[src/rtl/uart_cmd_ctrl.sv]
// Command sequencer between a UART RX/TX pair and the register file.
// Parses write/read frames, issues register strobes, returns read data over TX.
module uart_cmd_ctrl #(
    parameter int                    DATA_WIDTH = 8,
    parameter int                    ADDR_WIDTH = 4,
    parameter int                    RD_TIMEOUT = 16,
    parameter logic [DATA_WIDTH-1:0] WR_CMD     = 8'hAA,
    parameter logic [DATA_WIDTH-1:0] RD_CMD     = 8'hBB,
    parameter logic [DATA_WIDTH-1:0] ERR_BYTE   = 8'hEE
) (
    input  logic                  CLK,
    input  logic                  RST,
    input  logic [DATA_WIDTH-1:0] RX_DATA,
    input  logic                  RX_VALID,
    input  logic                  PARITY_ERROR,
    input  logic                  FRAM_ERROR,
    output logic [DATA_WIDTH-1:0] TX_DATA,
    output logic                  TX_VALID,
    input  logic                  TX_BUSY,
    output logic [ADDR_WIDTH-1:0] RF_ADDR,
    output logic [DATA_WIDTH-1:0] RF_WR_DATA,
    output logic                  RF_WR_EN,
    output logic                  RF_RD_EN,
    input  logic [DATA_WIDTH-1:0] RF_RD_DATA,
    input  logic                  RF_RD_VALID,
    output logic                  CMD_ERR,
    output logic                  CTRL_BUSY
);

    localparam int                CNT_W    = $clog2(RD_TIMEOUT + 1);
    localparam logic [CNT_W-1:0]  CNT_LAST = CNT_W'(RD_TIMEOUT - 1);

    typedef enum logic [2:0] {
        IDLE    = 3'd0,
        WR_ADDR = 3'd1,
        WR_DATA = 3'd2,
        RD_ADDR = 3'd3,
        RD_WAIT = 3'd4,
        TX_REQ  = 3'd5,
        TX_WAIT = 3'd6
    } state_t;

    state_t                state_q,      state_d;
    logic [DATA_WIDTH-1:0] tx_data_q,    tx_data_d;
    logic                  tx_valid_q,   tx_valid_d;
    logic [ADDR_WIDTH-1:0] rf_addr_q,    rf_addr_d;
    logic [DATA_WIDTH-1:0] rf_wr_data_q, rf_wr_data_d;
    logic                  rf_wr_en_q,   rf_wr_en_d;
    logic                  rf_rd_en_q,   rf_rd_en_d;
    logic                  cmd_err_q,    cmd_err_d;
    logic                  ctrl_busy_q,  ctrl_busy_d;
    logic [CNT_W-1:0]      cnt_q,        cnt_d;

    logic good_byte_s;
    logic bad_byte_s;
    logic addr_ok_s;

    assign good_byte_s = RX_VALID & ~(PARITY_ERROR | FRAM_ERROR);
    assign bad_byte_s  = RX_VALID &  (PARITY_ERROR | FRAM_ERROR);
    assign addr_ok_s   = ((RX_DATA >> ADDR_WIDTH) == {DATA_WIDTH{1'b0}});

    // State and output registers with synchronous reset.
    always_ff @(posedge CLK) begin
        if (RST) begin
            state_q      <= IDLE;
            tx_data_q    <= {DATA_WIDTH{1'b0}};
            tx_valid_q   <= 1'b0;
            rf_addr_q    <= {ADDR_WIDTH{1'b0}};
            rf_wr_data_q <= {DATA_WIDTH{1'b0}};
            rf_wr_en_q   <= 1'b0;
            rf_rd_en_q   <= 1'b0;
            cmd_err_q    <= 1'b0;
            ctrl_busy_q  <= 1'b0;
            cnt_q        <= {CNT_W{1'b0}};
        end else begin
            state_q      <= state_d;
            tx_data_q    <= tx_data_d;
            tx_valid_q   <= tx_valid_d;
            rf_addr_q    <= rf_addr_d;
            rf_wr_data_q <= rf_wr_data_d;
            rf_wr_en_q   <= rf_wr_en_d;
            rf_rd_en_q   <= rf_rd_en_d;
            cmd_err_q    <= cmd_err_d;
            ctrl_busy_q  <= ctrl_busy_d;
            cnt_q        <= cnt_d;
        end
    end

    // Next-state and next-output logic; strobes default low so they last one cycle.
    always_comb begin
        state_d      = state_q;
        tx_data_d    = tx_data_q;
        tx_valid_d   = tx_valid_q;
        rf_addr_d    = rf_addr_q;
        rf_wr_data_d = rf_wr_data_q;
        rf_wr_en_d   = 1'b0;
        rf_rd_en_d   = 1'b0;
        cmd_err_d    = 1'b0;
        cnt_d        = cnt_q;

        case (state_q)
            IDLE: begin
                if (good_byte_s) begin
                    if (RX_DATA == WR_CMD) begin
                        state_d = WR_ADDR;
                    end else if (RX_DATA == RD_CMD) begin
                        state_d = RD_ADDR;
                    end else begin
                        cmd_err_d = 1'b1;
                    end
                end else if (bad_byte_s) begin
                    cmd_err_d = 1'b1;
                end else begin
                    state_d = IDLE;
                end
            end
            WR_ADDR, RD_ADDR: begin
                if (good_byte_s && addr_ok_s) begin
                    rf_addr_d = RX_DATA[ADDR_WIDTH-1:0];
                    if (state_q == WR_ADDR) begin
                        state_d = WR_DATA;
                    end else begin
                        state_d    = RD_WAIT;
                        rf_rd_en_d = 1'b1;
                        cnt_d      = {CNT_W{1'b0}};
                    end
                end else if (RX_VALID) begin
                    cmd_err_d = 1'b1;
                    state_d   = IDLE;
                end else begin
                    state_d = state_q;
                end
            end
            WR_DATA: begin
                if (good_byte_s) begin
                    rf_wr_data_d = RX_DATA;
                    rf_wr_en_d   = 1'b1;
                    state_d      = IDLE;
                end else if (bad_byte_s) begin
                    cmd_err_d = 1'b1;
                    state_d   = IDLE;
                end else begin
                    state_d = WR_DATA;
                end
            end
            RD_WAIT: begin
                // Valid data beats a timeout landing on the same edge.
                cnt_d = cnt_q + CNT_W'(1);
                if (RF_RD_VALID) begin
                    tx_data_d  = RF_RD_DATA;
                    tx_valid_d = 1'b1;
                    state_d    = TX_REQ;
                end else if (cnt_q == CNT_LAST) begin
                    tx_data_d  = ERR_BYTE;
                    tx_valid_d = 1'b1;
                    cmd_err_d  = 1'b1;
                    state_d    = TX_REQ;
                end else begin
                    state_d = RD_WAIT;
                end
            end
            TX_REQ: begin
                if (TX_BUSY) begin
                    tx_valid_d = 1'b0;
                    state_d    = TX_WAIT;
                end else begin
                    tx_valid_d = 1'b1;
                end
            end
            TX_WAIT: begin
                if (!TX_BUSY) begin
                    state_d = IDLE;
                end else begin
                    state_d = TX_WAIT;
                end
            end
            default: begin
                state_d    = IDLE;
                tx_valid_d = 1'b0;
            end
        endcase

        ctrl_busy_d = (state_d != IDLE);
    end

    assign TX_DATA    = tx_data_q;
    assign TX_VALID   = tx_valid_q;
    assign RF_ADDR    = rf_addr_q;
    assign RF_WR_DATA = rf_wr_data_q;
    assign RF_WR_EN   = rf_wr_en_q;
    assign RF_RD_EN   = rf_rd_en_q;
    assign CMD_ERR    = cmd_err_q;
    assign CTRL_BUSY  = ctrl_busy_q;

endmodule

[config.mk]
export PLATFORM = asap7
export DESIGN_NAME = uart_cmd_ctrl
export DESIGN_NICKNAME = d
export VERILOG_FILES = /design/src/rtl/uart_cmd_ctrl.sv
export SDC_FILE = /design/constraint.sdc
export NUM_CORES = 1
export LEC_CHECK = 0
export BUFFER_PORTS_ARGS = -buffer_cell BUFx2_ASAP7_75t_R
export CAP_MARGIN = 20
export CELL_PAD_IN_SITES_DETAIL_PLACEMENT = 0
export CELL_PAD_IN_SITES_GLOBAL_PLACEMENT = 1
export CORE_ASPECT_RATIO = 1.75
export CORE_MARGIN = 1
export CORE_UTILIZATION = 30
export CORNER = WC
export DETAILED_ROUTE_END_ITERATION = 8
export HOLD_SLACK_MARGIN = 2.0
export PLACE_DENSITY_LB_ADDON = 0.08
export SETUP_SLACK_MARGIN = 5.0
export SYNTH_ARGS = -nofsm -noshare
export SYNTH_HDL_FRONTEND = slang
export SYNTH_SLANG_ARGS = --single-unit
[constraint.sdc]
# times in ps, capacitances in fF
create_clock -name CLK -period 380 [get_ports CLK]
set_clock_uncertainty 5 [all_clocks]
set_input_delay 38 -clock CLK [delete_from_list [all_inputs] [get_ports CLK]]
set_output_delay 38 -clock CLK [all_outputs]
set_load 1 [all_outputs]
-- Word level (Yosys, flattened, before mapping)
Index checks and enable logic that the tools add are counted.
Widths: inputs -> output; s select.
- RAM bits: 0
- flip-flop bits (word level): 33
- memory bits (read-only): 0
- latch bits: 0
- memories: 0
- word-level logic and storage cells: 81
- bitwise logic cells: 8
- equal/unequal tests: 12
- $mul: 0
- div/mod/pow operators: 0
- mux-type cells: 35
- add/subtract/negate cells: 1
- magnitude comparators: 0
- reduce and logical (&&, ||, !) cells: 15
- shift-type cells: 0
- operators with widths (kind ; number):
    $mux 3 ; 9
    $pmux 3 s6 ; 1
    $eq 8x8->1 const B ; 2
    $mux 1 ; 16
    $mux 8 ; 2
    $mux 5 ; 2
    $pmux 5 s2 ; 1
    $eq 3x3->1 const B ; 3
    $logic_not 8->1 ; 1
    $reduce_and 2->1 ; 4
    $eq 3x2->1 const B ; 2
    $add 5x1->5 const B ; 1
    $eq 5x4->1 const B ; 1
    $not 1->1 ; 5
    $reduce_or 5->1 ; 1
    $mux 2 ; 2
    $ne 2x2->1 const B ; 2
    $pmux 1 s4 ; 1
    $reduce_bool 2->1 ; 2
    $reduce_or 2->1 ; 2
    $eq 3x1->1 const B ; 1
    $logic_not 3->1 ; 1
    $ne 3x3->1 const B ; 1
    $pmux 1 s3 ; 1
    other kinds (6) ; 7

-- Depth between registers and ports, before layout
Gate-level depths: netlist of the first run.
- word-level depth: 7
- depth in mapped cells: 8
- depth with buffers taken out: 6

-- Worst setup path after synthesis of the first run
No wires, ideal clock.
- path type: register -> register
- start: register state_q[0]
- end: register rf_wr_data_q[7] (netlist: RF_WR_DATA[7])
- stages on the path, launching flop included: 9
- period minus slack after synthesis: 417.1 ps
- library setup time: 27.6 ps
- setup slack: -37.1 ps
- arrival: 384.5 ps
- cells stage by stage: DFFHQNx1 > BUFx2 > INVx1 > OR5x1 > BUFx2 > BUFx2 > NAND2x1 > OA211x2 > BUFx2
- word-level cells in the longest chain between the ends: 2
- ends and longest elaborated chain (item ; line ; RTL):
    start: declaration ; 43 ; state_t state_q, state_d;
    start signal: assignment ; 76 ; state_q <= state_d;
    $eq 3x2->1 ; 101 ; case (state_q)
    $reduce_and 2->1 (no line) ; n/a ;
    end signal: assignment ; 69 ; rf_wr_data_q <= {DATA_WIDTH{1'b0}};
    end signal: assignment ; 80 ; rf_wr_data_q <= rf_wr_data_d;
    end: declaration ; 47 ; logic [DATA_WIDTH-1:0] rf_wr_data_q, rf_wr_data_d;
Every way passes these cells.
A chain may end at the register's enable or synchronous reset.

-- Worst setup path after layout of the first run
- start: register state_q[0]
- end: register ctrl_busy_q (netlist: CTRL_BUSY)
- word-level cells in the longest chain between the ends: 5
- ends and longest elaborated chain (item ; line ; RTL):
    $eq 3x1->1 / $mux 3 (equally long branches) ; 101, 120, 106 ;
    $mux 3 (on tied branches) ; 120, 104 ;
    $mux 3 (on tied branches) ; 118, 103 ;
    $pmux 3 s6 (*) ; 101 ;
    $reduce_bool 3->1 (*) ; 183 ; ctrl_busy_d = (state_d != IDLE);
    end signal: assignment ; 84 ; ctrl_busy_q <= ctrl_busy_d;
    end: declaration ; 51 ; logic ctrl_busy_q, ctrl_busy_d;
Every way passes the cells marked *; elsewhere a longest branch is shown, timed or not.

==> results.py, run 1 <==
metrics = {
    "logic_synthesis": {
        "synth_seq_area_share": 0.4067,
        "post_synthesis_instance_area_um2": 23.66,
        "async_reset_ff_frac": 0,
        "synth.cells.most_frequent": "INVx1 (53), DFFHQNx1 (33), BUFx2 (21), NAND2x1 (18), OA211x2 (16)",
        "synth_seq_cells": 33,
        "synth.yosys.warnings": 1,
        "yosysMostFrequentCell": "INVx1",
        "synth_ff_type": "DFFHQNx1",
        "synthesis.instances": 205,
        "synth.area.top_cells": "DFFHQNx1 (41%), INVx1 (9.8%), OA211x2 (7.9%)",
        "synth_largest_area_cell": "DFFHQNx1",
        "synth_top_area_frac": 0.4067,
        "synth.distinct_cells": 25,
        "syn_nets": 228,
        "syn-mean-instance-area_um2": 0.1154,
    },
    "clock_tree": {
        "clock-root-buffer": "BUFx4",
        "tritoncts.num_buffers": 5,
        "cts.htree.levels": 2,
        "cts_tree": "done",
        "cts.clk_slew.worst_paths_ps": 31,
        "clock_tree.buffer_depth": 2,
        "numClockSinks": 33,
        "clk-insertion-delay-late_ps": 78,
    },
    "flow_run": {
        "cap_violations": 0,
    },
    "power": {
        "power.clock.fraction": 0.355,
        "seqPwrFrac": 0.577,
        "power_report.internal_total_mw": 0.1097,
        "sw_frac_of_total": 0.2150,
        "vdd_drop_max_uv": 1476,
        "static_leak_nw": 444.4,
        "comb_power_share": 0.068,
        "power_density_nw_per_um2": 4444,
        "report.power.total_mw": 0.1403,
        "net-switching-power_mw": 0.03016,
    },
    "timing": {
        "timing_worst_slew_pin_value_ps": 144.5,
        "setup_viol": 3,
        "timing.final.ws_setup_ps": -2.847,
        "fmaxAchievable_mhz": 2612,
        "maxSlewHeadroom": 0.5484,
        "timing.final.hold_violations": 0,
        "slew_violations": 0,
        "rsz0062_at_grt": "true",
        "totalNegativeSetupSlack_ps": -6.049,
        "fin_crit_period_ps": 382.8,
        "final.period_utilization": 1.007,
    },
    "min_path": {
        "hold_path.startpoint": "RX_DATA[2]",
        "hold_path_end": "RF_WR_DATA[2]$_SDFFE_PP0P_",
        "holdCritPathClass": "in -> reg",
        "number_of_stages_on_the_worst_hold_path": 2,
    },
    "floorplan": {
        "num_rows": 43,
        "chipWidth_um": 8.713,
        "num_io_pins": 48,
        "initial_utilization": 0.3069,
        "die_h_um": 13.75,
        "dieArea_um2": 119.8,
        "coreArea_um2": 77.11,
    },
    "worst_setup_path": {
        "cp_cell_sequence": "XNOR2x2 -> OR3x1 -> OA211x2 -> OA21x2 -> NAND2x1 -> AO21x2",
        "cp-start-kind": "register",
        "max_stage_delay_ps": 114,
        "critPathKind": "reg -> reg",
        "critical_path_required_ps": 433,
        "critical-path-slowest-cell": "DFFHQNx1",
        "worstReg2RegEnd": "CTRL_BUSY$_SDFF_PP0_",
        "worstReg2RegStart": "state_q[0]$_SDFF_PP0_",
        "ff2ff_setup_slack_ps": -3,
        "setup.worst_path.end_class": "register",
        "worst-r2r-cell-count": 6,
        "worst_ep_arrival_time_ps": 436,
        "cp_max_fo": 5,
    },
    "drt": {
        "finalWirelength_um": 539,
        "vias_per_cell": 5.086,
        "routed-via-count": 1826,
        "drt_wl_cell_um": 1.501,
        "detailedRoute.firstIterationViolations": 43,
        "drtAntennaViolNets": 0,
        "route.detailed.drc": 0,
        "drt_pre_antenna_iters": 2,
    },
    "run_status": {
        "status": "finished, violations left",
        "violated_checks": "setup timing",
    },
    "grt": {
        "grt_pass1_wl_um": 863,
        "grt_max_degree": 18,
        "first_global_vias": 1856,
        "grt_util_all_layers": 0.05786,
        "gr_ovfl_total": 0,
    },
    "final_layout": {
        "syn_to_final_growth_pct": 33.40,
        "final_layout_size_suffix_gt1_frac": 0.4579,
        "antenna_cells": 0,
        "final_layout_net_count": 296,
        "layout.core_utilization": 0.4093,
        "multi_input_comb_area_um2": 10.10,
        "ff_latch_area_um2": 9.623,
        "fillerInstances": 455,
    },
    "placement": {
        "hpwlAfterDp_um": 435.3,
        "io_buffer_count": 47,
        "pre_cts_ws_ps": -5.164,
        "gpl.final_weighted_congestion": 0.5300,
    },
}
[cells in the final DEF, fill, tap and decap left out, drive strengths merged, types with 3 or more instances in the layout]
cell type,count
BUF,90
INV,53
DFFHQN,33
NAND2,18
OA211,16
NOR2,9
OR3,8
OA21,8
AO21,7
AO221,6
OR4,4
OR5,4
AO32,3
AND2,3
[worst max-delay path by stage]
stage | slack (ps) | endpoint | cells past startpoint | startpoint
after floorplan | -32 | CTRL_BUSY$_SDFF_PP0_ | 6 | cnt_q[0]$_SDFFE_PP0P_
after detailed placement | -5 | CTRL_BUSY$_SDFF_PP0_ | 7 | RX_DATA[7]
final | -3 | CTRL_BUSY$_SDFF_PP0_ | 6 | state_q[0]$_SDFF_PP0_
after global placement | -5 | CTRL_BUSY$_SDFF_PP0_ | 7 | RX_DATA[7]
after global routing | -14 | CTRL_BUSY$_SDFF_PP0_ | 6 | cnt_q[3]$_SDFFE_PP0P_
after CTS | -2 | CTRL_BUSY$_SDFF_PP0_ | 6 | state_q[0]$_SDFF_PP0_
[flip-flops by register name (all words and copies together) (netlist names), 3 cells and up]
signal	cells
RF_WR_DATA	8
TX_DATA	8
RF_ADDR	4
cnt_q	5
state_q	3
[per-layer routing]
layer / routed length [um] / track usage
M5: 26 / 0.02778
M7: 0 / 0
M2: 180 / 0.09747
M4: 35 / 0.02437
M3: 296 / 0.1303
M6: 0 / 0
[through the flow]
step	instance area, um^2	cells	hold WS [ps]
floorplan	23.78	205	68.35
global placement	30.38	346	88.84
detailed placement	30.38	346	86.23
CTS	31.49	358	4.131
global route	31.57	359	2.046
finish	31.57	359	6.148
[cells by family after synthesis]
| logic type | Yosys count | share of synthesized area |
|---|---|---|
| buffers and inverters | 75 | 0.1688 |
| xor gates and xnor gates | 2 | 0.01356 |
| AOI/OAI and AO/OA | 43 | 0.2070 |
| DFF | 33 | 0.4067 |
| and+or+nand+nor | 52 | 0.2039 |
[critical path, delay by kind of cell (launching register included)]
family / cells / cell delay [ps]
and+or+nand+nor: 2 / 60
xor gates and xnor gates: 1 / 68
AOI/OAI and AO/OA: 3 / 116
DFF: 1 / 114
[power groups by stage]
stage | Combinational [mW] | Clock (mW) | Sequential (mW)
6_report | 0.00951 | 0.0498 | 0.0810
5_1_grt | 0.0102 | 0.0543 | 0.0809
4_1_cts | 0.00969 | 0.0518 | 0.0809
3_5_place_dp | 0.00934 | 0 | 0.0840
3_3_place_gp | 0.00941 | 0 | 0.0840
2_1_floorplan | 0.00398 | 0 | 0.0840
[final cells by class]
type                    instances  share of cell area
well taps                      86             0.07945
multi-input cells              97              0.3201
flip-flops and latches         33              0.3048
repair buffers                 83              0.1991
clock buffers                   7             0.02217
inverters                      53             0.07436
[what timing repair did]
item | 4_1_cts | 5_1_grt
endpoints found under the hold margin | 1 | 0
setup buffers | 3 | 1
setup endpoints to repair | 14 | 18
hold buffers | 2 | 0
pin swaps | 7 | 0
gates resized for setup | 3 | 0
No activity file was read; power rests on OpenSTA's default activity.
==> run 2: changes to the inputs <==
CELL_PAD_IN_SITES_DETAIL_PLACEMENT = 1   (was 0)
CELL_PAD_IN_SITES_GLOBAL_PLACEMENT = 2   (was 1)
CORE_UTILIZATION = 29   (was 30)
==> run 2 against run 1 <==
  * The flow still finishes with violations (setup timing)
  * Utilization down 0.23 points
  * Clock power up 7.0%
  * Setup slack worse by 4.3 ps
  * Die area up 2.8%
  * First-iteration DRC count down 58%
  * Routed wire length up 4.3%
  * Sequential share of layout area down 0.32 points
  * Count of clock-buffer cells in the layout unchanged
  * Global-route usage about the same
  * Critical path type unchanged
==> results.py, run 2 (synthesis gave the netlist of run 1 again) <==
metrics = {
    "run_status": {
        "status": "finished, violations left",
        "violated_checks": "setup timing",
    },
    "power": {
        "static_leak_nw": 449.0,
        "vdd_drop_max_uv": 1490,
        "power_density_nw_per_um2": 4514,
        "report.power.total_mw": 0.1440,
    },
    "placement": {
        "hpwlAfterDp_um": 449.7,
        "io_buffer_count": 47,
        "total_cell_area_at_the_placement_stage_um2": 30.14,
        "gpl.final_weighted_congestion": 0.5121,
    },
    "clock_tree": {
        "cts.clk_slew.worst_paths_ps": 32,
        "clock-root-buffer": "BUFx4",
        "numClockSinks": 33,
        "clock_tree.buffer_depth": 2,
        "cts.htree.levels": 2,
        "clk-insertion-delay-late_ps": 79,
        "tritoncts.num_buffers": 5,
        "cts_tree": "done",
    },
    "final_layout": {
        "layout.cells.most_common_list": "BUFx2 (79), INVx1 (52), DFFHQNx1 (33)",
        "syn_to_final_growth_pct": 34.81,
        "layout.core_utilization": 0.4071,
        "final_layout_net_count": 299,
        "post-route-cell-area_um2": 31.90,
        "commonest_non_fill_non_tap_cell_in_the_layout": "BUFx2",
        "final_layout_size_suffix_gt1_frac": 0.4621,
        "antenna_cells": 0,
    },
    "worst_setup_path": {
        "worst_ep_arrival_time_ps": 442,
        "worst-r2r-cell-count": 6,
        "cp_num_cells": 6,
        "max_stage_delay_ps": 117,
        "cp-start-kind": "register",
        "ff2ff_setup_slack_ps": -7,
        "critical_path_required_ps": 435,
        "cp.buffers_inverters": 0,
        "setup.worst_path.end_class": "register",
        "cp_cell_sequence": "XNOR2x2 -> OR3x1 -> OA211x2 -> OA21x2 -> NAND2x1 -> AO21x2",
        "cp_max_fo": 5,
        "critical-path-slowest-cell": "DFFHQNx1",
        "critPathTopFamily": "flip-flops",
        "critPathKind": "reg -> reg",
    },
    "grt": {
        "busiest_layer": "M3",
        "m2_use_gr": 0.09190,
        "grtUsagem3": 0.1349,
        "grt_util_all_layers": 0.05830,
        "grt_max_degree": 17,
        "gr_ovfl_total": 0,
        "grt_pass1_wl_um": 870,
        "grt_use_m4": 0.02424,
        "first_global_vias": 1834,
    },
    "floorplan": {
        "chipWidth_um": 8.828,
        "num_io_pins": 48,
        "initial_utilization": 0.3019,
        "die_h_um": 13.95,
        "coreArea_um2": 78.37,
        "dieArea_um2": 123.1,
        "num_rows": 43,
    },
    "min_path": {
        "number_of_stages_on_the_worst_hold_path": 3,
        "holdCritPathClass": "in -> reg",
    },
    "drt": {
        "m4_length_um": 32,
        "vias_per_cell": 5.050,
        "drt_wl_cell_um": 1.548,
        "finalWirelength_um": 562,
        "drt_pre_antenna_iters": 2,
        "drtAntennaViolNets": 0,
        "m3_length_um": 316,
        "detailedRoute.firstIterationViolations": 18,
        "detail_route.wirelength.m2_um": 183,
        "route.detailed.drc": 0,
        "routed-via-count": 1833,
    },
    "timing": {
        "timing_worst_slew_pin_value_ps": 147.2,
        "maxSlewHeadroom": 0.5399,
        "slew_violations": 0,
        "setup_viol": 4,
        "timing.final.ws_setup_ps": -7.160,
        "fmaxAchievable_mhz": 2583,
        "totalNegativeSetupSlack_ps": -15.42,
        "fin_crit_period_ps": 387.2,
        "timing.final.hold_violations": 0,
        "rsz0062_at_grt": "true",
        "final.period_utilization": 1.019,
    },
    "flow_run": {
        "cap_violations": 0,
    },
}
==> run 2: area by class of cell <==
cell class	instances	area [um^2]
clock buffers	7	0.6998
clock inverters	1	0.07290
fillers	546	46.47
inverters	53	2.333
multi-input cells	97	10.10
flip-flops and latches	33	9.623
well taps	86	2.508
repair buffers	86	6.561
==> run 2: timing repair <==
| item | 4_1_cts | 5_1_grt |
|---|---|---|
| setup buffers | 4 | 1 |
| endpoints found under the hold margin | 4 | 7 |
| gates cloned | 0 | 1 |
| hold buffers | 2 | 4 |
| pin swaps | 5 | 1 |
| gates resized for setup | 0 | 5 |
| setup endpoints to repair | 11 | 23 |
==> run 2: routing by layer <==
metal | part of all wire | vias up
M6 | 0 | 0
M5 | 0.053 | 0
M1 | - | 793
M3 | 0.56 | 60
M7 | 0 | -
M4 | 0.057 | 28
M2 | 0.33 | 952
==> run 2: final timing paths <==
path,startpoint,end
worst min register to register,TX_DATA[3]$_SDFFE_PP0P_,TX_DATA[3]$_SDFFE_PP0P_
worst min-delay path,RST,state_q[0]$_SDFF_PP0_
worst max register to register,state_q[0]$_SDFF_PP0_,CTRL_BUSY$_SDFF_PP0_
worst max-delay path,state_q[0]$_SDFF_PP0_,CTRL_BUSY$_SDFF_PP0_
==> run 2: power by group <==
part	switching, mW	leakage (nW)	internal (mW)
Sequential	0.0000407	82.9	0.0808
Clock	0.0281	12.1	0.0251
Combinational	0.00469	354	0.00483
==> run 2: metrics by stage <==
stage | hold slack [ps] | std cells | setup WS, ps
finish | 5.644 | 363 | -7.160
global route | 5.701 | 363 | -14.04
CTS | 2.305 | 357 | -6.318
detailed placement | 74.07 | 343 | -22.11
global placement | 73.78 | 343 | -17.60
floorplan | 68.35 | 205 | -31.82
==> run 2: worst reg2reg max path, stage by stage, from the launching register on <==
cell and delay [ps]:
DFFHQNx1 117, XNOR2x2 70, OR3x1 45, OA211x2 53, OA21x2 31, NAND2x1 16
AO21x2 31
==> run 3: changes to the inputs <==
MAX_ROUTING_LAYER = M5   (was unset)
==> run 3 against run 2 <==
  * The flow still finishes with violations (setup timing)
  * Sequential power hardly changed
  * Sequential cell count stayed put
  * First-iteration DRC count is 44% higher
  * Routed wire length is 2.0% higher
==> results.py, run 3 (synthesis gave the netlist of run 1 again) <==
metrics = {
    "clock_tree": {
        "numClockSinks": 33,
        "cts.htree.levels": 2,
        "clk-insertion-delay-late_ps": 79,
        "clock-root-buffer": "BUFx4",
        "cts.clk_slew.worst_paths_ps": 33,
        "tritoncts.num_buffers": 5,
        "cts_tree": "done",
        "clock_tree.buffer_depth": 2,
    },
    "final_layout": {
        "final_layout_net_count": 302,
        "antenna_cells": 0,
        "layout.cells.most_common_list": "BUFx2 (79), INVx1 (52), DFFHQNx1 (33)",
        "syn_to_final_growth_pct": 37.65,
        "final_layout_size_suffix_gt1_frac": 0.4821,
        "commonest_non_fill_non_tap_cell_in_the_layout": "BUFx2",
        "finalNonFillerCells": 366,
        "layout.core_utilization": 0.4156,
    },
    "floorplan": {
        "coreArea_um2": 78.37,
        "num_rows": 43,
        "dieArea_um2": 123.1,
        "die_h_um": 13.95,
        "initial_utilization": 0.3019,
        "chipWidth_um": 8.828,
        "num_io_pins": 48,
    },
    "timing": {
        "timing_worst_slew_pin_value_ps": 146.5,
        "maxSlewHeadroom": 0.5422,
        "final.period_utilization": 1.023,
        "setup_viol": 10,
        "timing.hold.ws_ps": 5.994,
        "rsz0062_at_grt": "true",
        "slew_violations": 0,
        "timing.final.ws_setup_ps": -8.619,
        "timing.final.hold_violations": 0,
        "fin_crit_period_ps": 388.6,
        "fmaxAchievable_mhz": 2573,
    },
    "flow_run": {
        "cap_violations": 0,
    },
    "grt": {
        "first_global_vias": 1887,
        "m2_use_gr": 0.1001,
        "gr_ovfl_total": 0,
        "grt_pass1_wl_um": 890,
        "grt_util_all_layers": 0.07817,
        "grtUsagem3": 0.1374,
        "grt_use_m4": 0.02189,
        "busiest_layer": "M3",
        "grt_max_degree": 17,
    },
    "drt": {
        "route.detailed.drc": 0,
        "finalWirelength_um": 573,
        "routed-via-count": 1849,
        "drtAntennaViolNets": 0,
        "drt_wl_cell_um": 1.566,
        "drt_pre_antenna_iters": 2,
        "detailedRoute.firstIterationViolations": 26,
        "vias_per_cell": 5.052,
    },
    "worst_setup_path": {
        "critPathKind": "reg -> reg",
        "setup.worst_path.end_class": "register",
        "worst_ep_arrival_time_ps": 444,
        "launching_element_of_the_worst_setup_path": "state_q[0]$_SDFF_PP0_",
        "cp.buffers_inverters": 0,
        "worstReg2RegStart": "state_q[0]$_SDFF_PP0_",
        "cp_max_fo": 5,
        "max_stage_delay_ps": 119,
        "cp-start-kind": "register",
        "critPathTopFamily": "flip-flops",
        "critical_path_required_ps": 435,
        "cp_cell_sequence": "XNOR2x2 -> OR3x1 -> OA211x2 -> OA21x2 -> NAND2x1 -> AO21x2",
        "critical-path-slowest-cell": "DFFHQNx1",
    },
    "placement": {
        "pre_cts_ws_ps": -22.42,
        "io_buffer_count": 47,
        "placedCellCount": 343,
        "hpwlAfterDp_um": 451.4,
        "gpl.final_weighted_congestion": 0.5373,
    },
    "min_path": {
        "hold_path.startpoint": "RST",
        "holdCritPathClass": "in -> reg",
    },
    "power": {
        "power_density_nw_per_um2": 4790,
        "static_leak_nw": 468.8,
        "vdd_drop_max_uv": 1773,
    },
    "run_status": {
        "status": "finished, violations left",
        "violated_checks": "setup timing",
    },
}
-- run 3: cell types whose count changed in the layout (fill, tap and decap cells not counted), moves of 2 or more --
cell	previous run	this run
BUFx3	5	8
NAND2x1	17	15
BUFx10	0	2
NAND2x2	1	3
-- run 3: worst reg2reg max path: stages (launching register included) --
cell and delay [ps]:
DFFHQNx1 119, XNOR2x2 69, OR3x1 45, OA211x2 54, OA21x2 31, NAND2x1 16
AO21x2 31
-- run 3: routing by layer --
metal / wire [um] / part of all wire
M2: 187 / 0.33
M3: 323 / 0.56
M4: 31 / 0.054
M6: 0 / 0
M7: 0 / 0
M5: 31 / 0.054
-- run 3: area by class of cell --
| type | count | area (um^2) |
|---|---|---|
| Timing Repair Buffer | 89 | 6.823 |
| Sequential cell | 33 | 9.623 |
| Multi-Input combinational cell | 97 | 10.29 |
| Fill cell | 550 | 45.80 |
| Tap cell | 86 | 2.508 |
| Clock buffer | 8 | 0.9914 |
| Inverter | 53 | 2.333 |
-- run 3: path summary, 6_finish.rpt --
| check | cells past startpoint | slack, ps | endpoint |
|---|---|---|---|
| worst max-delay path | 6 | -9 | CTRL_BUSY$_SDFF_PP0_ |
| worst min-delay path | 3 | 6 | state_q[0]$_SDFF_PP0_ |
| worst max register to register | 6 | -9 | CTRL_BUSY$_SDFF_PP0_ |
| worst min register to register | 2 | 99 | TX_DATA[7]$_SDFFE_PP0P_ |
-- run 3: metrics by stage --
stage / setup TNS [ps] / area (um^2) / power, mW
final: -34.34 / 32.57 / 0.1560
after global routing: -131.7 / 32.57 / 0.1609
after CTS: -52.82 / 31.51 / 0.1571
after detailed placement: -75.07 / 30.14 / 0.09327
after global placement: -53.45 / 30.14 / 0.09326
after floorplan: -47.20 / 23.78 / 0.08802
-- run 3: repair_timing --
action,in CTS,in global routing
setup endpoints to repair,7,25
endpoints found under the hold margin,4,7
gates cloned,0,1
resized for setup,0,11
setup buffers,3,6
hold buffers,2,4
pin swaps,5,5
-- run 3: where the power goes --
part | leakage (nW) | switching, mW | internal, mW | total, mW
combinational | 368 | 0.00473 | 0.00483 | 0.00993
clock | 17.7 | 0.0275 | 0.0377 | 0.0652
sequential | 82.9 | 0.0000445 | 0.0808 | 0.0809
total | 469 | 0.0322 | 0.123 | 0.156
